**config.mk**
```make
export PLATFORM = asap7
export DESIGN_NAME = gps_transmitter
export DESIGN_NICKNAME = d
export VERILOG_FILES = /design/src/rtl/gps_transmitter.sv
export SDC_FILE = /design/constraint.sdc
export NUM_CORES = 1
export LEC_CHECK = 0
export BUFFER_PORTS_ARGS = -buffer_cell BUFx2_ASAP7_75t_R
export CORE_MARGIN = 0.75
export CORE_UTILIZATION = 55
export CORNER = WC
export DETAILED_ROUTE_END_ITERATION = 7
export GPL_TIMING_DRIVEN = 0
export PLACE_DENSITY_LB_ADDON = 0.1
export REMOVE_ABC_BUFFERS = 1
export SLEW_MARGIN = 30
export SYNTH_ARGS = -nofsm -noshare
export SYNTH_HDL_FRONTEND = slang
export SYNTH_SLANG_ARGS = --single-unit
```
**constraint.sdc**
```tcl
# times in ps, capacitances in fF
create_clock -name clock -period 640 [get_ports clock]
set_clock_uncertainty 20 [all_clocks]
set_input_delay 128 -clock clock [delete_from_list [all_inputs] [get_ports clock]]
set_output_delay 128 -clock clock [all_outputs]
set_load 2 [all_outputs]
```
**src/rtl/gps_transmitter.sv**
```systemverilog
// GPZDA sentence serialiser: parallel ASCII time/date fields in, valid/ready byte stream out.
// Optional checksum tail "*C1C0" is built when GPS_TX_CHECKSUM_EN is defined.
module gps_transmitter #(
  parameter int              B         = 8,
  parameter logic [6*B-1:0]  PREFIX    = "$GPZDA",
  parameter logic [B-1:0]    SEPARATOR = ",",
  parameter logic [2*B-1:0]  CENTURY   = "20"
) (
  input  logic           clock,
  input  logic           reset_n,
  input  logic           start,
  input  logic [2*B-1:0] hour,
  input  logic [2*B-1:0] minute,
  input  logic [2*B-1:0] second,
  input  logic [2*B-1:0] day,
  input  logic [2*B-1:0] month,
  input  logic [2*B-1:0] year,
  input  logic           ready,
  output logic           load,
  output logic [B-1:0]   data,
  output logic           busy,
  output logic           done,
  output logic [2:0]     state
);

  // Handshake: a byte moves on a clock edge where load && ready; while load=1
  // and ready=0 the byte on data and load itself stay unchanged.

  localparam logic [2:0] S_IDLE  = 3'd0;
  localparam logic [2:0] S_BODY  = 3'd1;
`ifdef GPS_TX_CHECKSUM_EN
  localparam logic [2:0] S_STAR  = 3'd2;
  localparam logic [2:0] S_SUMHI = 3'd3;
  localparam logic [2:0] S_SUMLO = 3'd4;
`endif
  localparam logic [2:0] S_CR    = 3'd5;
  localparam logic [2:0] S_LF    = 3'd6;

  localparam logic [5:0]   LAST_INDEX = 6'd32;
  localparam logic [B-1:0] CH_DOT     = B'(8'h2E);
  localparam logic [B-1:0] CH_ZERO    = B'(8'h30);
  localparam logic [B-1:0] CH_CR      = B'(8'h0D);
  localparam logic [B-1:0] CH_LF      = B'(8'h0A);
`ifdef GPS_TX_CHECKSUM_EN
  localparam logic [B-1:0] CH_STAR    = B'(8'h2A);
`endif

  logic [2:0]     fsm;
  logic [5:0]     index;
  logic [2*B-1:0] hour_s, minute_s, second_s, day_s, month_s, year_s;
  logic [B-1:0]   body_char;
  logic [B-1:0]   data_c;
  logic           xfer;
`ifdef GPS_TX_CHECKSUM_EN
  logic [B-1:0]   checksum;

  function automatic logic [B-1:0] hex_char(input logic [3:0] nib);
    if (nib < 4'd10) return {{(B-4){1'b0}}, nib} + B'(8'h30);
    else             return {{(B-4){1'b0}}, nib} + B'(8'h37);
  endfunction
`endif

  assign load  = (fsm != S_IDLE);
  assign busy  = load;
  assign xfer  = load && ready;
  assign data  = data_c;
  assign state = fsm;

  // Fixed body layout: $GPZDA,hhmmss.00,dd,mm,CCyy,00,00
  always_comb begin
    body_char = '0;
    case (index)
      6'd0:  body_char = PREFIX[6*B-1 -: B];
      6'd1:  body_char = PREFIX[5*B-1 -: B];
      6'd2:  body_char = PREFIX[4*B-1 -: B];
      6'd3:  body_char = PREFIX[3*B-1 -: B];
      6'd4:  body_char = PREFIX[2*B-1 -: B];
      6'd5:  body_char = PREFIX[B-1 -: B];
      6'd6:  body_char = SEPARATOR;
      6'd7:  body_char = hour_s[2*B-1 -: B];
      6'd8:  body_char = hour_s[B-1 -: B];
      6'd9:  body_char = minute_s[2*B-1 -: B];
      6'd10: body_char = minute_s[B-1 -: B];
      6'd11: body_char = second_s[2*B-1 -: B];
      6'd12: body_char = second_s[B-1 -: B];
      6'd13: body_char = CH_DOT;
      6'd14: body_char = CH_ZERO;
      6'd15: body_char = CH_ZERO;
      6'd16: body_char = SEPARATOR;
      6'd17: body_char = day_s[2*B-1 -: B];
      6'd18: body_char = day_s[B-1 -: B];
      6'd19: body_char = SEPARATOR;
      6'd20: body_char = month_s[2*B-1 -: B];
      6'd21: body_char = month_s[B-1 -: B];
      6'd22: body_char = SEPARATOR;
      6'd23: body_char = CENTURY[2*B-1 -: B];
      6'd24: body_char = CENTURY[B-1 -: B];
      6'd25: body_char = year_s[2*B-1 -: B];
      6'd26: body_char = year_s[B-1 -: B];
      6'd27: body_char = SEPARATOR;
      6'd28: body_char = CH_ZERO;
      6'd29: body_char = CH_ZERO;
      6'd30: body_char = SEPARATOR;
      6'd31: body_char = CH_ZERO;
      6'd32: body_char = CH_ZERO;
      default: body_char = '0;
    endcase
  end

  always_comb begin
    data_c = '0;
    case (fsm)
      S_BODY:  data_c = body_char;
`ifdef GPS_TX_CHECKSUM_EN
      S_STAR:  data_c = CH_STAR;
      S_SUMHI: data_c = hex_char(checksum[7:4]);
      S_SUMLO: data_c = hex_char(checksum[3:0]);
`endif
      S_CR:    data_c = CH_CR;
      S_LF:    data_c = CH_LF;
      default: data_c = '0;
    endcase
  end

  always_ff @(posedge clock or negedge reset_n) begin
    if (!reset_n) begin
      fsm      <= S_IDLE;
      index    <= '0;
      done     <= 1'b0;
      hour_s   <= '0;
      minute_s <= '0;
      second_s <= '0;
      day_s    <= '0;
      month_s  <= '0;
      year_s   <= '0;
`ifdef GPS_TX_CHECKSUM_EN
      checksum <= '0;
`endif
    end else begin
      done <= 1'b0;
      case (fsm)
        S_IDLE: begin
          if (start) begin
            hour_s   <= hour;
            minute_s <= minute;
            second_s <= second;
            day_s    <= day;
            month_s  <= month;
            year_s   <= year;
            index    <= '0;
`ifdef GPS_TX_CHECKSUM_EN
            checksum <= '0;
`endif
            fsm      <= S_BODY;
          end
        end
        S_BODY: begin
          if (xfer) begin
`ifdef GPS_TX_CHECKSUM_EN
            // '$' at index 0 is excluded from the XOR
            if (index != 6'd0) checksum <= checksum ^ body_char;
`endif
            if (index == LAST_INDEX) begin
              index <= '0;
`ifdef GPS_TX_CHECKSUM_EN
              fsm   <= S_STAR;
`else
              fsm   <= S_CR;
`endif
            end else begin
              index <= index + 6'd1;
            end
          end
        end
`ifdef GPS_TX_CHECKSUM_EN
        S_STAR:  if (xfer) fsm <= S_SUMHI;
        S_SUMHI: if (xfer) fsm <= S_SUMLO;
        S_SUMLO: if (xfer) fsm <= S_CR;
`endif
        S_CR:    if (xfer) fsm <= S_LF;
        S_LF: begin
          if (xfer) begin
            fsm  <= S_IDLE;
            done <= 1'b1;
          end
        end
        default: fsm <= S_IDLE;
      endcase
    end
  end

endmodule

```
**asap7_excerpts/config.mk**
```make
# From asap7/config.mk (excerpt)
# The design's config.mk overrides what is set with ?=.
export DONT_USE_CELLS          = *x1p*_ASAP7* *xp*_ASAP7*
export DONT_USE_CELLS          += SDF* ICG*
export IO_PLACER_H             ?= M4
export IO_PLACER_V             ?= M5
export PLACE_DENSITY ?= 0.60
export MIN_ROUTING_LAYER       ?= M2
export MIN_CLK_ROUTING_LAYER   ?= M4
export MAX_ROUTING_LAYER       ?= M7
```
**asap7_excerpts/tech.lef**
```lef
# From asap7/lef/asap7_tech_1x_201209.lef (excerpt)
LAYER M1
  TYPE ROUTING ;
  DIRECTION VERTICAL ;
  PITCH 0.036 ;
  WIDTH 0.018 ;
END M1
LAYER M2
  TYPE ROUTING ;
  DIRECTION HORIZONTAL ;
  WIDTH 0.018 ;
  PITCH 0.045 0.036 ;
END M2
LAYER M3
  TYPE ROUTING ;
  DIRECTION VERTICAL ;
  PITCH 0.036 ;
  WIDTH 0.018 ;
END M3
LAYER M4
  TYPE ROUTING ;
  DIRECTION HORIZONTAL ;
  PITCH 0.048 ;
  WIDTH 0.024 ;
END M4
LAYER M5
  TYPE ROUTING ;
  DIRECTION VERTICAL ;
  PITCH 0.048 ;
  WIDTH 0.024 ;
END M5
LAYER M6
  TYPE ROUTING ;
  DIRECTION HORIZONTAL ;
  PITCH 0.064 ;
  WIDTH 0.032 ;
END M6
LAYER M7
  TYPE ROUTING ;
  DIRECTION VERTICAL ;
  PITCH 0.064 ;
  WIDTH 0.032 ;
  TYPE ROUTING ;
  DIRECTION VERTICAL ;
END M7
# From asap7/lef/asap7sc7p5t_28_R_1x_220121a.lef (excerpt)
SITE asap7sc7p5t
  CLASS CORE ;
  SIZE 0.054 BY 0.270 ;
END asap7sc7p5t
```
**asap7_excerpts/setRC.tcl**
```tcl
# From asap7/setRC.tcl (excerpt)
# kohm/um and fF/um, for estimates until the routed wires are extracted.
set_layer_rc -layer M2 -resistance 4.62311E-02 -capacitance 1.84542E-01
set_layer_rc -layer M3 -resistance 3.63251E-02 -capacitance 1.53955E-01
set_layer_rc -layer M4 -resistance 2.03083E-02 -capacitance 1.89434E-01
set_layer_rc -layer M5 -resistance 1.93005E-02 -capacitance 1.71593E-01
set_layer_rc -layer M6 -resistance 1.18619E-02 -capacitance 1.76146E-01
set_layer_rc -layer M7 -resistance 1.25311E-02 -capacitance 1.47030E-01
set_wire_rc -signal -resistance 3.23151E-02 -capacitance 1.73323E-01
set_wire_rc -clock -resistance 5.13971E-02 -capacitance 1.44549E-01
```
**asap7_excerpts/cells.lib**
```liberty
/* Parts of the Liberty data used for synthesis and timing (excerpt, values as in the source).
   Cells: for some kinds of gate, the type with the most total area after synthesis (run 1). It also
   covers part of the worst setup path after synthesis (run 1). Delay tables are given for some arcs
   of that path, cut to the rows and columns near its slews and loads. Units and nominal conditions,
   the same in each file, are given once. Everything else is left out. */
/* asap7/lib/NLDM/asap7sc7p5t_AO_RVT_SS_nldm_211120.lib.gz */
library (asap7sc7p5t_AO_RVT_SS_nldm_211120) {
  delay_model : table_lookup;
  capacitive_load_unit (1,ff);
  leakage_power_unit : "1pW";
  time_unit : "1ps";
  voltage_unit : "1V";
  nom_temperature : 100;
  nom_voltage : 0.63;
  operating_conditions (PVT_0P63V_100C) {
    process : 1;
    temperature : 100;
    voltage : 0.63;
  }
  cell (AO21x1_ASAP7_75t_R) {
    area : 0.08748;
    leakage_power () {
      value : 1595.57;
    }
    pin (Y) {
      direction : output;
      function : "(A1 * A2) + (B)";
    }
    pin (A1) {
      direction : input;
      capacitance : 0.514506;
      rise_capacitance : 0.514506;
      fall_capacitance : 0.50706;
    }
    pin (A2) {
      direction : input;
      capacitance : 0.528252;
      rise_capacitance : 0.528014;
      fall_capacitance : 0.528252;
    }
    pin (B) {
      direction : input;
      capacitance : 0.529141;
      rise_capacitance : 0.525341;
      fall_capacitance : 0.529141;
    }
  }
}
/* asap7/lib/NLDM/asap7sc7p5t_INVBUF_RVT_SS_nldm_220122.lib.gz */
library (asap7sc7p5t_INVBUF_RVT_SS_nldm_211120) {
  lu_table_template (delay_template_7x7_x1) {
    variable_1 : input_net_transition;
    variable_2 : total_output_net_capacitance;
  }
  cell (BUFx12f_ASAP7_75t_R) {
    area : 0.26244;
    pin (Y) {
      direction : output;
      function : "A";
      timing () {
        related_pin : "A";
        timing_sense : positive_unate;
        timing_type : combinational;
        cell_fall (delay_template_7x7_x1) {
          index_1 ("40, 80, 160");
          index_2 ("5.76, 11.52");
          values ( \
            "35.9052, 39.4659", \
            "45.8674, 49.6192", \
            "59.0847, 63.2252" \
          );
        }
      }
    }
    pin (A) {
      direction : input;
      capacitance : 2.17579;
      rise_capacitance : 2.17579;
      fall_capacitance : 2.17482;
    }
  }
}
/* asap7/lib/NLDM/asap7sc7p5t_OA_RVT_SS_nldm_211120.lib.gz */
library (asap7sc7p5t_OA_RVT_SS_nldm_211120) {
  lu_table_template (delay_template_7x7_x1) {
    variable_1 : input_net_transition;
    variable_2 : total_output_net_capacitance;
  }
  cell (OA31x2_ASAP7_75t_R) {
    area : 0.2187;
    pin (Y) {
      direction : output;
      function : "(A1 * B1) + (A2 * B1) + (A3 * B1)";
      timing () {
        related_pin : "A3";
        timing_sense : positive_unate;
        timing_type : combinational;
        cell_fall (delay_template_7x7_x1) {
          index_1 ("10, 20, 40");
          index_2 ("1.44, 2.88");
          values ( \
            "37.7811, 43.1954", \
            "40.0733, 45.4905", \
            "45.467, 50.8544" \
          );
        }
      }
    }
    pin (A1) {
      direction : input;
      capacitance : 0.82115;
      rise_capacitance : 0.811199;
      fall_capacitance : 0.82115;
    }
    pin (A2) {
      direction : input;
      capacitance : 0.825409;
      rise_capacitance : 0.817764;
      fall_capacitance : 0.825409;
    }
    pin (A3) {
      direction : input;
      capacitance : 1.00409;
      rise_capacitance : 1.00409;
      fall_capacitance : 1.00095;
    }
    pin (B1) {
      direction : input;
      capacitance : 0.466158;
      rise_capacitance : 0.466158;
      fall_capacitance : 0.460457;
    }
  }
}
/* asap7/lib/NLDM/asap7sc7p5t_SEQ_RVT_SS_nldm_220123.lib */
library (asap7sc7p5t_SEQ_RVT_SS_nldm_220123) {
  lu_table_template (delay_template_7x7) {
    variable_1 : input_net_transition;
    variable_2 : total_output_net_capacitance;
  }
  cell (DFFASRHQNx1_ASAP7_75t_R) {
    area : 0.37908;
    leakage_power () {
      value : 4004.39;
    }
    pin (QN) {
      direction : output;
      function : "IQN";
      timing () {
        related_pin : "CLK";
        timing_sense : non_unate;
        timing_type : rising_edge;
        cell_fall (delay_template_7x7) {
          index_1 ("5, 10, 20");
          index_2 ("1.44, 2.88");
          values ( \
            "89.6984, 103.894", \
            "91.5516, 105.75", \
            "95.2297, 109.433" \
          );
        }
      }
    }
    pin (CLK) {
      direction : input;
      capacitance : 0.433982;
      rise_capacitance : 0.433982;
      fall_capacitance : 0.433396;
    }
    pin (D) {
      direction : input;
      capacitance : 0.527811;
      rise_capacitance : 0.527811;
      fall_capacitance : 0.521693;
    }
    pin (RESETN) {
      direction : input;
      capacitance : 0.704025;
      rise_capacitance : 0.704025;
      fall_capacitance : 0.701066;
    }
    pin (SETN) {
      direction : input;
      capacitance : 1.02641;
      rise_capacitance : 1.02641;
      fall_capacitance : 1.0259;
    }
    ff (IQN,IQNN) {
      clear : "!SETN";
      clocked_on : "CLK";
      next_state : "!D";
      preset : "!RESETN";
    }
  }
}
/* asap7/lib/NLDM/asap7sc7p5t_SIMPLE_RVT_SS_nldm_211120.lib.gz */
library (asap7sc7p5t_SIMPLE_RVT_SS_nldm_211120) {
  lu_table_template (delay_template_7x7_x1) {
    variable_1 : input_net_transition;
    variable_2 : total_output_net_capacitance;
  }
  cell (AND3x1_ASAP7_75t_R) {
    area : 0.08748;
    leakage_power () {
      value : 1507.8;
    }
    pin (Y) {
      direction : output;
      function : "(A * B * C)";
    }
    pin (A) {
      direction : input;
      capacitance : 0.548668;
      rise_capacitance : 0.547046;
      fall_capacitance : 0.548668;
    }
    pin (B) {
      direction : input;
      capacitance : 0.511133;
      rise_capacitance : 0.511133;
      fall_capacitance : 0.501984;
    }
    pin (C) {
      direction : input;
      capacitance : 0.510343;
      rise_capacitance : 0.510343;
      fall_capacitance : 0.499426;
    }
  }
  cell (NOR2x1_ASAP7_75t_R) {
    area : 0.08748;
    leakage_power () {
      value : 1352.53;
    }
    pin (Y) {
      direction : output;
      function : "(!A * !B)";
    }
    pin (A) {
      direction : input;
      capacitance : 0.940205;
      rise_capacitance : 0.913092;
      fall_capacitance : 0.940205;
    }
    pin (B) {
      direction : input;
      capacitance : 0.955654;
      rise_capacitance : 0.955654;
      fall_capacitance : 0.953931;
    }
  }
  cell (OR4x1_ASAP7_75t_R) {
    area : 0.10206;
    pin (Y) {
      direction : output;
      function : "(A) + (B) + (C) + (D)";
      timing () {
        related_pin : "A";
        timing_sense : positive_unate;
        timing_type : combinational;
        cell_fall (delay_template_7x7_x1) {
          index_1 ("10, 20");
          index_2 ("0.72, 1.44");
          values ( \
            "50.6596, 56.9817", \
            "52.3696, 58.6737" \
          );
        }
      }
    }
    pin (A) {
      direction : input;
      capacitance : 0.553988;
      rise_capacitance : 0.553988;
      fall_capacitance : 0.55117;
    }
    pin (B) {
      direction : input;
      capacitance : 0.50988;
      rise_capacitance : 0.503481;
      fall_capacitance : 0.50988;
    }
    pin (C) {
      direction : input;
      capacitance : 0.505853;
      rise_capacitance : 0.497947;
      fall_capacitance : 0.505853;
    }
    pin (D) {
      direction : input;
      capacitance : 0.524946;
      rise_capacitance : 0.515291;
      fall_capacitance : 0.524946;
    }
  }
}
```
=== After elaboration in Yosys (flattened, before gate mapping) ===
Index checks and enable logic that the tools add are counted.

* Register bits: 106
* Logic and storage cells: 74

* $add $sub $neg: 1
* Eq/ne operators: 40
* Muxes and demuxes: 14
* Reductions and logical operators: 10

{| class="wikitable"
|+ Operator list
! kind !! number
|-
| one-hot mux 8 bit (22 select lines) || 1
|-
| == test 6 x 5 -> 1 bit (second input constant) || 16
|-
| == test 6 x 4 -> 1 bit (second input constant) || 8
|-
| == test 6 x 3 -> 1 bit (second input constant) || 4
|-
| one-hot mux 8 bit (3 select lines) || 1
|-
| two-way mux 6 bit || 3
|-
| two-way mux 3 bit || 5
|-
| == test 6 x 2 -> 1 bit (second input constant) || 2
|-
| one-hot mux 3 bit (4 select lines) || 1
|-
| one-hot mux 6 bit (2 select lines) || 1
|-
| != test 2 bit (second input constant) || 5
|-
| OR reduction 7 bit || 1
|-
| adder 6 x 1 -> 6 bit (second input constant) || 1
|-
| == test 3 bit (second input constant) || 2
|-
| == test 6 x 1 -> 1 bit (second input constant) || 1
|-
| == test 6 bit (second input constant) || 1
|-
| logical NOT 6 bit || 1
|-
| OR reduction 6 bit || 1
|-
| AND reduction 5 bit || 1
|-
| == test 3 x 1 -> 1 bit (second input constant) || 1
|-
| logical NOT 3 bit || 1
|-
| AND reduction 3 bit || 1
|-
| nonzero test 3 bit || 1
|-
| two-way mux 1 bit || 2
|-
| 3 further kinds || 3
|}

=== Depth between registers and ports, before layout ===
Gate-level depths: netlist (run 1).

* Word-level depth: 4
* Depth in mapped cells: 8

=== Least setup slack after synthesis (run 1) ===
No wires, ideal clock.

* Path kind: reg2out
* Start: register index[2]
* End: output data[5]
* Data arrival time: 388.8 ps
* Path slack: 103.2 ps
* Cell stages (with the launch flop): 7
* Buffers on the path: 2
* Cell sequence: DFFASRHQNx1 -> BUFx12f -> BUFx2 -> OA211x2 -> OA211x2 -> OR4x1 -> OA31x2

* Word-level cells in the longest chain between the ends: 4
* Elaborated cells on any way between the ends: 37

{| class="wikitable"
|+ RTL lines
! element !! line !! RTL
|-
| start: declaration || 49 || <nowiki>logic [5:0] index;</nowiki>
|-
| start signal: assignment || 171 || <nowiki>index <= index + 6'd1;</nowiki>
|-
| == test 6 bit, or another cell as far along || 72 || <nowiki>case (index)</nowiki>
|-
| OR reduction 7 bit (no line) or OR reduction 6 bit (tied branches) || - ||
|-
| one-hot mux 8 bit (22 select lines) * || 72 ||
|-
| one-hot mux 8 bit (3 select lines) * || 112 || <nowiki>case (fsm)</nowiki>
|-
| end: declaration || 20 || <nowiki>output logic [B-1:0] data,</nowiki>
|}

Every way passes the cells marked *; elsewhere a longest branch is shown, timed or not.

=== Worst setup path in the final report (run 1) ===
* Start: register index[0]
* End: output data[2]

Same word-level chain as after synthesis.

=== The excerpt's cells in the synthesized netlist (run 1) ===
{| class="wikitable"
|+ Instances and area
! cell !! number !! area of all instances (um^2)
|-
| DFFASRHQNx1 || 106 || 40.182
|-
| AO21x1 || 103 || 9.010
|-
| NOR2x1 || 99 || 8.661
|-
| AND3x1 || 33 || 2.887
|-
| OR4x1 || 15 || 1.531
|-
| OA31x2 || 5 || 1.094
|-
| BUFx12f || 2 || 0.525
|-
| other types (28) || 210 || 20.383
|-
| all cells || 573 || 84.272
|}

=== Slew, load and delay along the worst setup path after synthesis (run 1) ===
No wires, ideal clock.

* Path kind: reg2out
* Clock arrival at the launching flip-flop: 0.0 ps

{| class="wikitable"
|+ Arcs
! cell !! timing arc !! transitions !! slew at the input (ps) !! fanout !! output load (fF) !! cell delay (ps)
|-
| DFFASRHQNx1 || CLK to QN || rise to fall || 0.0 || 1 || 2.17 || 95.1
|-
| BUFx12f || A to Y || fall to fall || 52.6 || 10 || 8.87 || 41.0
|-
| BUFx2 || A to Y || fall to fall || 17.0 || 10 || 5.72 || 44.3
|-
| OA211x2 || C to Y || fall to fall || 35.3 || 1 || 0.45 || 61.6
|-
| OA211x2 || A1 to Y || fall to fall || 19.4 || 1 || 0.55 || 48.3
|-
| OR4x1 || A to Y || fall to fall || 20.0 || 1 || 1.00 || 54.8
|-
| OA31x2 || A3 to Y || fall to fall || 25.4 || 1 || 2.00 || 43.6
|}

* Data arrival time: 388.8 ps
* Required time: 492.0 ps
* Path slack: 103.2 ps

==> flow_summary.json, run 1 <==
{
  "top_layer_used": "M5",
  "p_comb_share_pct": 49.6,
  "swShare_pct": 36.2,
  "grt_overflow": 0,
  "seq_area_frac_synth_pct": 47.7,
  "pin_count": 114,
  "final_area_um2": 105,
  "syn_avg_cell_area_um2": 0.147,
  "path_max_fanout": 6,
  "finalCriticalPeriod_ps": 718,
  "wl_m4_um": 260,
  "synth_area_leaders": "DFFASRHQNx1 (48%), AO21x1 (11%), NOR2x1 (10%)",
  "p_seq_share_pct": 40.2,
  "worstMarginPinSlew_ps": 120,
  "io_buffers": 113,
  "drt_iter0_drc": 198,
  "drc": 0,
  "row_count": 45,
  "finalSetupViolCount": 8,
  "critPathSlowestCell": "DFFASRHQNx1",
  "die_y_um": 13.9,
  "max_freq_ghz": 1.39,
  "ant_nets": 0,
  "grt_max_degree": 44,
  "path_cells": "BUFx3 > BUFx6f > OR5x2 > BUFx3 > OAI22x1 > OR4x1 > OA31x2 > BUFx6f",
  "p_leak_uw": 1.12,
  "min_path_type": "in2async",
  "grt_pass1_vias": 5935,
  "drv_cap": 0,
  "grt_pass1_wl_mm": 2.97,
  "reg2reg_depth": 6,
  "cts.sinks": 106,
  "yosys_warnings": 1,
  "wl_m2_um": 662,
  "whs_ps": 22.8,
  "hold_viol_final": 0,
  "htreeDepth": 3,
  "cts_buffers": 9,
  "finalCritPeriodShare_pct": 112,
  "pwr-share-clk_pct": 10.2,
  "maxSlewHeadroom_pct": 62.4,
  "drive_gt1_share_pct": 30.7,
  "cp-start-kind": "flop",
  "core_um2": 150,
  "power.density_mw_per_mm2": 7520,
  "insertion_delay_ps": 98,
  "rsz0062_at_grt": "yes",
  "instances_no_fill": 904,
  "placed_area_um2": 98.4,
  "wl_per_cell_um": 2.14,
  "wl_m3_um": 934,
  "syn-cell-area_um2": 84.3,
  "synth_seq_cells": 106,
  "placed_cells": 845,
  "netSwitchingPower_uw": 287,
  "clock_path_buffers": 2,
  "start_util_pct": 56.1,
  "synth_area_leader_cell": "DFFASRHQNx1",
  "clk_pin_slew_worst_paths_ps": 45,
  "internal_power_uw": 504,
  "layout.nets": 909,
  "total_power_uw": 793,
  "diodes": 0,
  "syn_inst": 573,
  "dr.pass1.iters": 4,
  "endpoint_kind": "output pin",
  "num_vias": 6489,
  "finalWirelength_mm": 1.93,
  "vdd_ir_drop_max_v": 0.00210,
  "yosysUniqueCellTypes": 35,
  "cp_data_arrival_time_ps": 570,
  "fin_setup_tns_ps": -594,
  "die-area_um2": 193,
  "setup_ws_ps": -78.0,
  "outcome": "finished, violations left",
  "yosysTopAreaCellShare_pct": 47.7,
  "track_usage_pct": 12.2,
  "gp_congestion": 0.567,
  "root_buffer": "BUFx4",
  "critical_path_class": "reg2out",
  "viasPerCell": 7.18,
  "synthToLayoutAreaGrowth_pct": 25.1,
  "violations": "setup timing",
  "cp.required_ps": 492,
  "slowest_delay_ps": 117,
  "cts_tree": "done",
  "fill_cells": 768,
  "drv_slew": 0,
  "dp_hpwl_mm": 1.34,
  "dieWidth_um": 13.9
}
synthesized netlist by cell type:
cell type and count:
AND2x2 14, AND2x4 1, AND3x1 33, AND4x1 4, AND5x1 5, AO211x2 1, AO21x1 103, AO221x1 2
AO32x1 9, AOI21x1 3, BUFx12f 2, BUFx2 35, BUFx3 9, BUFx4f 4, BUFx6f 2, DFFASRHQNx1 106
INVx1 26, INVx2 2, INVx5 1, NAND2x1 14, NAND2x2 3, NOR2x1 99, OA211x2 4, OA21x2 5
OA222x2 1, OA22x2 7, OA31x2 5, OAI21x1 4, OAI22x1 19, OR2x2 3, OR3x1 15, OR4x1 15
OR5x1 14, TIEHIx1 1, XNOR2x2 2
cells by family after synthesis:
| kind of cell | after synthesis | share of synthesized area [%] |
|---|---|---|
| xor+xnor | 2 | 0.381 |
| buf+inv | 81 | 7.09 |
| flops | 106 | 47.7 |
| simple gates | 220 | 24.1 |
| compound gates | 163 | 20.7 |
| other cells | 1 | 0.0519 |
path summary, 6_finish.rpt:
check,end,from,slack [ps]
setup / recovery,data[2],index[0]$_DFFE_PN0P_,-78
hold / removal,state[2]$_DFFE_PN0P_,reset_n,23
setup reg to reg,year_s[15]$_DFFE_PN0P_,state[2]$_DFFE_PN0P_,145
hold reg to reg,hour_s[10]$_DFFE_PN0P_,hour_s[10]$_DFFE_PN0P_,83
max in group asynchronous,second_s[6]$_DFFE_PN0P_,reset_n,474
min in group clock,year_s[13]$_DFFE_PN0P_,year[13],30
power by group through the flow:
stage / combinational (uW) / sequential (uW) / clock [uW]
floorplan: 260 / 327 / 0
global placement: 313 / 336 / 0
detailed placement: 336 / 329 / 0
CTS: 378 / 318 / 81.4
global route: 409 / 323 / 85.5
finish: 393 / 319 / 80.6
layout by cell type, fill, tap and decap left out, types with 7 or more instances in the layout:
cell type	n
BUFx2	125
DFFASRHQNx1	106
TIEHIx1	106
AO21x1	103
NOR2x1	99
AND3x1	33
INVx1	23
BUFx6f	21
OAI22x1	19
OR3x1	15
NAND2x1	14
OR4x1	14
AND2x2	14
BUFx3	14
OR5x2	9
AO32x1	9
BUFx4	9
OA22x2	7
layout make-up:
type / instances / area, um2 / share of cell area [%]
clock buffer: 11 / 1.17 / 1.11
clock inverter: 5 / 0.671 / 0.636
inverter: 29 / 1.43 / 1.36
multi-input combinational: 385 / 38.2 / 36.3
sequential: 106 / 40.2 / 38.1
tap: 90 / 2.62 / 2.49
tie: 106 / 4.64 / 4.40
timing repair buffer: 172 / 16.5 / 15.6
registers in the layout, summed over array words and instances, names as in the netlist:
register,flops
day_s,16
hour_s,16
minute_s,16
month_s,16
second_s,16
year_s,16
index,6
state,3
done,1
per-layer routing:
metal,GRT usage (%),vias to the layer above
M1,-,2373
M2,29.7,3495
M3,23.7,544
M4,2.93,77
M5,3.99,0
M6,0,0
M7,0,-
per-stage QoR:
stage	utilization (%)	setup slack [ps]
after floorplan	-	-35.3
after global placement	63.3	-143
after detailed placement	65.5	-118
after CTS	69.1	-76.9
after global routing	70.2	-90.7
final	70.2	-78.0
worst max-delay path: cells and delay by family, from the launching register on:
| family | cells | cell delay [ps] |
|---|---|---|
| buffers and inverters | 4 | 143 |
| and+or+nand+nor | 2 | 144 |
| DFF | 1 | 117 |
| AOI/OAI and AO/OA | 2 | 66 |
repair_timing:
action	4_1_cts	5_1_grt
pin swaps	30	23
hold buffers	1	0
endpoints found under the setup margin	8	8
hold endpoints to repair	22	0
setup buffers	28	12
gates resized for setup	40	10
No activity file was read; power rests on OpenSTA's default activity.
==> run 2, diff against run 1 <==
--- a/config.mk
+++ b/config.mk
@@ -7,7 +7,7 @@
 export LEC_CHECK = 0
 export BUFFER_PORTS_ARGS = -buffer_cell BUFx2_ASAP7_75t_R
 export CORE_MARGIN = 0.75
-export CORE_UTILIZATION = 55
+export CORE_UTILIZATION = 30
 export CORNER = WC
 export DETAILED_ROUTE_END_ITERATION = 7
 export GPL_TIMING_DRIVEN = 0
@@ -17,3 +17,4 @@
 export SYNTH_ARGS = -nofsm -noshare
 export SYNTH_HDL_FRONTEND = slang
 export SYNTH_SLANG_ARGS = --single-unit
+export TNS_END_PERCENT = 20
==> run 2 against run 1 <==
Net effect: the run still ends with setup timing unresolved; via count is 2.3% lower; worst hold slack lost 4.7 ps; total power decreased by 0.67%; non-clock buffer count is 12 lower; sequential share of layout area fell by 0.058 points; sequential power about the same; critical path type unchanged; largest cell class unchanged.
==> flow_summary.json, run 2 (same netlist as run 1, synthesis figures left out) <==
{
  "outcome": "finished, violations left",
  "insertion_delay_ps": 101,
  "wl_m3_um": 999,
  "wl_per_cell_um": 2.35,
  "worstMarginPinSlew_ps": 115,
  "drv_cap": 0,
  "reg2reg_depth": 7,
  "power.density_mw_per_mm2": 7460,
  "rsz0062_at_grt": "yes",
  "mostFrequentLayoutCell": "BUFx2",
  "root_buffer": "BUFx4",
  "grt_pass1_vias": 5984,
  "gp_congestion": 0.538,
  "endpoint_kind": "output pin",
  "drt_iter0_drc": 146,
  "track_usage_pct": 7.88,
  "clock_path_buffers": 2,
  "setup_ws_ps": -85.9,
  "cp.required_ps": 492,
  "min_path_type": "in2async",
  "placed_area_um2": 100,
  "path_max_fanout": 8,
  "pin_count": 114,
  "fin_setup_tns_ps": -645,
  "finalCritPeriodShare_pct": 113,
  "num_vias": 6338,
  "finalSetupViolCount": 8,
  "vdd_ir_drop_max_v": 0.00152,
  "drc": 0,
  "drv_slew": 0,
  "wl_m2_um": 928,
  "htreeDepth": 3,
  "violations": "setup timing",
  "synthToLayoutAreaGrowth_pct": 25.3,
  "p_leak_uw": 1.09,
  "wl_m4_um": 159,
  "io_buffers": 113,
  "cts_buffers": 9,
  "ant_nets": 0,
  "start_util_pct": 30.6,
  "viasPerCell": 6.86,
  "die-area_um2": 333,
  "row_count": 61,
  "cts_tree": "done",
  "hold_viol_final": 0,
  "maxSlewHeadroom_pct": 64.0,
  "grt_pass1_wl_mm": 3.29,
  "max_freq_ghz": 1.38,
  "r2r_setup_slack_ps": 37,
  "clk_pin_slew_worst_paths_ps": 53,
  "dp_hpwl_mm": 1.58,
  "finalWirelength_mm": 2.17,
  "top_layer_used": "M5",
  "grt_max_degree": 51,
  "dr.pass1.iters": 4,
  "r2r-start": "state[2]$_DFFE_PN0P_",
  "final_cell_mix": "BUFx2 (121), DFFASRHQNx1 (106), TIEHIx1 (106), AO21x1 (103), NOR2x1 (99)",
  "layout.nets": 897,
  "critical_path_class": "reg2out",
  "cts.sinks": 106,
  "drive_gt1_share_pct": 29.9,
  "die_y_um": 18.3,
  "diodes": 0,
  "finalCriticalPeriod_ps": 726,
  "dieWidth_um": 18.3,
  "cp_data_arrival_time_ps": 578,
  "r2r_end": "minute_s[14]$_DFFE_PN0P_",
  "grt_overflow": 0,
  "core_um2": 276,
  "final_area_um2": 106,
  "cp-start-kind": "flop"
}
run 2: worst max-delay path: stages (launching register included):
cell	delay (ps)
DFFASRHQNx1	127
BUFx6f	47
INVx6	12
OR5x2	124
OA22x2	52
OA211x2	56
AOI21x1	21
BUFx3	35
run 2: metrics by stage:
stage                     hold WS, ps  utilization (%)  setup WS, ps  total power (uW)  std cells
after detailed placement         82.2             36.3          -134               673        880
after floorplan                  78.6                -         -35.3               587        626
after CTS                        15.2             38.1         -87.6               787        921
after global routing             11.4             38.3          -104               819        924
final                            18.1             38.3         -85.9               787        924
after global placement           82.1             34.8          -166               657        861
run 2: final cells by class:
class / count / area [um2]
clock buffer: 9 / 0.919
clock inverter: 7 / 1.22
fill: 1403 / 170
inverter: 29 / 1.46
multi-input combinational: 385 / 38.3
sequential: 106 / 40.2
tap: 122 / 3.56
tie: 106 / 4.64
timing repair buffer: 160 / 15.3
run 2: worst max path at each step:
stage | from | to | slack, ps | depth (start not counted)
after global routing | index[0]$_DFFE_PN0P_ | data[1] | -104 | 9
after global placement | index[3]$_DFFE_PN0P_ | data[0] | -166 | 6
after floorplan | index[3]$_DFFE_PN0P_ | data[7] | -35 | 5
after detailed placement | index[4]$_DFFE_PN0P_ | data[3] | -134 | 6
after CTS | index[0]$_DFFE_PN0P_ | data[7] | -88 | 8
final | index[2]$_DFFE_PN0P_ | data[7] | -86 | 7
run 2: power by group:
part           internal [uW]  leakage (uW)  total, uW  switching, uW
sequential               260         0.249        318           58.0
combinational            206         0.814        382            175
clock                   27.4        0.0302       87.0           59.5
run 2: what timing repair did:
item                                    in CTS  in global routing
endpoints found under the setup margin      17                  8
pin swaps                                   28                  8
resized for setup                           32                  6
hold endpoints to repair                     8                  0
gates cloned                                 0                  0
hold buffers                                 1                  0
setup buffers                               24                  3
run 2: routing by layer:
| layer | global-route usage [%] | up-vias |
|---|---|---|
| M1 | - | 2349 |
| M2 | 19.5 | 3518 |
| M3 | 14.7 | 393 |
| M4 | 2.32 | 78 |
| M5 | 2.34 | 0 |
| M6 | 0 | 0 |
| M7 | 0 | - |
==> run 3, diff against run 2 <==
--- a/config.mk
+++ b/config.mk
@@ -5,6 +5,7 @@
 export SDC_FILE = /design/constraint.sdc
 export NUM_CORES = 1
 export LEC_CHECK = 0
+export ABC_AREA = 1
 export BUFFER_PORTS_ARGS = -buffer_cell BUFx2_ASAP7_75t_R
 export CORE_MARGIN = 0.75
 export CORE_UTILIZATION = 30
@@ -12,7 +13,6 @@
 export DETAILED_ROUTE_END_ITERATION = 7
 export GPL_TIMING_DRIVEN = 0
 export PLACE_DENSITY_LB_ADDON = 0.1
-export REMOVE_ABC_BUFFERS = 1
 export SLEW_MARGIN = 30
 export SYNTH_ARGS = -nofsm -noshare
 export SYNTH_HDL_FRONTEND = slang
==> run 3 against run 2 <==
Net effect: the flow still finishes with violations (setup timing); first-iteration DRC count fell by 56%; setup slack improved by 29 ps; via count rose by 3.7%; design area rose by 6.9%; combinational power rose by 3%; wire length rose by 12%; largest cell class is now multi-input gates.
==> flow_summary.json, run 3 <==
{
  "r2r_end": "minute_s[4]$_DFFE_PN0P_",
  "start_util_pct": 30.2,
  "crit_end": "data[3]",
  "drc": 0,
  "gp_congestion": 0.561,
  "syn_inst": 661,
  "p_leak_uw": 1.13,
  "clk_pin_slew_worst_paths_ps": 55,
  "finalSetupViolCount": 8,
  "endpoint_kind": "output pin",
  "setup_ws_ps": -57.1,
  "cp.required_ps": 492,
  "max_freq_ghz": 1.43,
  "synthFlopType": "DFFASRHQNx1",
  "outcome": "finished, violations left",
  "row_count": 64,
  "r2r-start": "state[1]$_DFFE_PN0P_",
  "multi_input_area_um2": 43.3,
  "track_usage_pct": 8.44,
  "drive_gt1_share_pct": 33.2,
  "grt_pass1_vias": 6220,
  "drv_slew": 0,
  "syn-cell-area_um2": 90.4,
  "power.density_mw_per_mm2": 6810,
  "insertion_delay_ps": 101,
  "dr.pass1.iters": 3,
  "pin_count": 114,
  "die_y_um": 18.9,
  "worstMarginPinSlew_ps": 104,
  "core_um2": 300,
  "mostFrequentLayoutCell": "BUFx2",
  "yosys_warnings": 1,
  "grt_max_degree": 41,
  "critical_path_class": "reg2out",
  "seq_area_frac_synth_pct": 44.4,
  "path_max_fanout": 10,
  "finalWirelength_mm": 2.44,
  "yosysTopAreaCellShare_pct": 44.4,
  "r2r_setup_slack_ps": 163,
  "maxSlewHeadroom_pct": 67.5,
  "cts.sinks": 106,
  "clock_path_buffers": 2,
  "final_cell_mix": "BUFx2 (142), DFFASRHQNx1 (106), TIEHIx1 (106), AO21x1 (101), NOR2x1 (89)",
  "reg2reg_depth": 7,
  "synth_seq_cells": 106,
  "hold_viol_final": 0,
  "diodes": 0,
  "die-area_um2": 356,
  "io_buffers": 113,
  "htreeDepth": 3,
  "layout.nets": 1019,
  "synthToLayoutAreaGrowth_pct": 24.8,
  "yosysMostFrequentCell": "DFFASRHQNx1",
  "synth.top_cells.by_count": "DFFASRHQNx1 (106), AO21x1 (101), NOR2x1 (93), INVx1 (77), AND2x2 (69)",
  "synth-async-reset-ratio_pct": 100,
  "rsz0062_at_grt": "yes",
  "synth_area_leaders": "DFFASRHQNx1 (44%), AO21x1 (9.8%), NOR2x1 (9.0%)",
  "fill_cells": 1630,
  "total_power_uw": 768,
  "drv_cap": 0,
  "violations": "setup timing",
  "num_vias": 6573,
  "min_path_type": "in2reg",
  "dp_hpwl_mm": 1.88,
  "cp_data_arrival_time_ps": 549,
  "whs_ps": 24.0,
  "ant_nets": 0,
  "viasPerCell": 6.25,
  "critPathLaunch": "index[3]$_DFFE_PN0P_",
  "syn_avg_cell_area_um2": 0.137,
  "finalCriticalPeriod_ps": 697,
  "grt_pass1_wl_mm": 3.61,
  "vdd_ir_drop_max_v": 0.00161,
  "regArea_um2": 40.2,
  "grt_overflow": 0,
  "cts_tree": "done",
  "wl_per_cell_um": 2.31,
  "cp-start-kind": "flop",
  "yosysUniqueCellTypes": 32,
  "cts_buffers": 9,
  "dieWidth_um": 18.9,
  "synth_area_leader_cell": "DFFASRHQNx1",
  "drt_iter0_drc": 64,
  "finalCritPeriodShare_pct": 109,
  "root_buffer": "BUFx4"
}
run 3: cell types whose count changed in the layout (fill, tap and decap cells not counted), sizes merged, moves of 7 or more:
cell | previous run | this run
OA22 | 7 | 0
NAND3 | 0 | 16
AND3 | 33 | 9
NAND2 | 17 | 64
BUF | 169 | 182
OR5 | 14 | 0
OAI22 | 19 | 2
AOI21 | 3 | 20
AND2 | 15 | 70
OR4 | 15 | 0
AO32 | 9 | 1
INV | 34 | 94
AOI22 | 0 | 17
run 3: what timing repair did:
item,in CTS,in global routing
pin swaps,19,7
endpoints found under the setup margin,8,8
hold endpoints to repair,7,0
hold buffers,1,0
setup buffers,22,4
gates resized for setup,9,4
run 3: power by group:
| part | internal [uW] | leakage, uW | switching (uW) |
|---|---|---|---|
| combinational | 185 | 0.860 | 206 |
| sequential | 251 | 0.241 | 38.4 |
| clock | 27.2 | 0.0278 | 59.3 |
run 3: cell families (layout without fill, tap and decap cells):
| kind of cell | count (synthesis) | after routing | share of synthesized area (%) |
|---|---|---|---|
| AO/OA/AOI/OAI | 155 | 155 | 17.3 |
| buffers and inverters | 121 | 279 | 8.08 |
| flip-flops | 106 | 106 | 44.4 |
| other | 1 | 106 | 0.0484 |
| AND/OR/NAND/NOR | 278 | 278 | 30.1 |
run 3: cell type report:
cell class              instances  share of cell area [%]
clock inverters                 6                    1.14
tie cells                     106                    4.11
clock buffers                  10                   0.878
multi-input cells             433                    38.4
repair buffers                142                    10.1
inverters                      91                    3.82
plain buffers                  30                    2.66
well taps                     128                    3.31
flip-flops and latches        106                    35.6
run 3: worst min path at each step:
stage | cells past startpoint | endpoint | slack, ps | start
floorplan | 0 | day_s[0]$_DFFE_PN0P_ | 80 | reset_n
global placement | 1 | state[1]$_DFFE_PN0P_ | 89 | state[1]$_DFFE_PN0P_
detailed placement | 1 | state[1]$_DFFE_PN0P_ | 89 | state[1]$_DFFE_PN0P_
CTS | 2 | minute_s[6]$_DFFE_PN0P_ | 20 | minute[6]
global route | 2 | second_s[6]$_DFFE_PN0P_ | 14 | second[6]
finish | 2 | minute_s[6]$_DFFE_PN0P_ | 24 | minute[6]
run 3: metal layers:
metal	up-vias	routed length (um)	track usage, %
M3	254	1240	17.8
M2	3744	1030	19.6
M6	0	0	0
M1	2498	-	-
M7	-	0	0
M4	77	107	1.87
M5	0	50	1.51
run 3: critical path, cell delays in order, from the launching register on:
cell and delay [ps]:
DFFASRHQNx1 102, BUFx6f 45, INVx5 20, NAND2x2 24, INVx2 25, BUFx6f 39, AND2x4 42, AOI22x1 27
NAND2x1 38, NOR2x1 26, AOI21x1 20, BUFx2 34
run 3: metrics by stage:
step	utilization (%)	instances	setup WS, ps	instance area, um2	TNS, ps
3_3_place_gp	35.7	1007	-16.9	107	-44.8
4_1_cts	37.5	1048	-64.0	112	-469
3_5_place_dp	36.0	1009	-16.1	108	-43.2
2_1_floorplan	-	766	90.5	95.0	0
6_report	37.7	1052	-57.1	113	-407
5_1_grt	37.7	1052	-80.2	113	-618
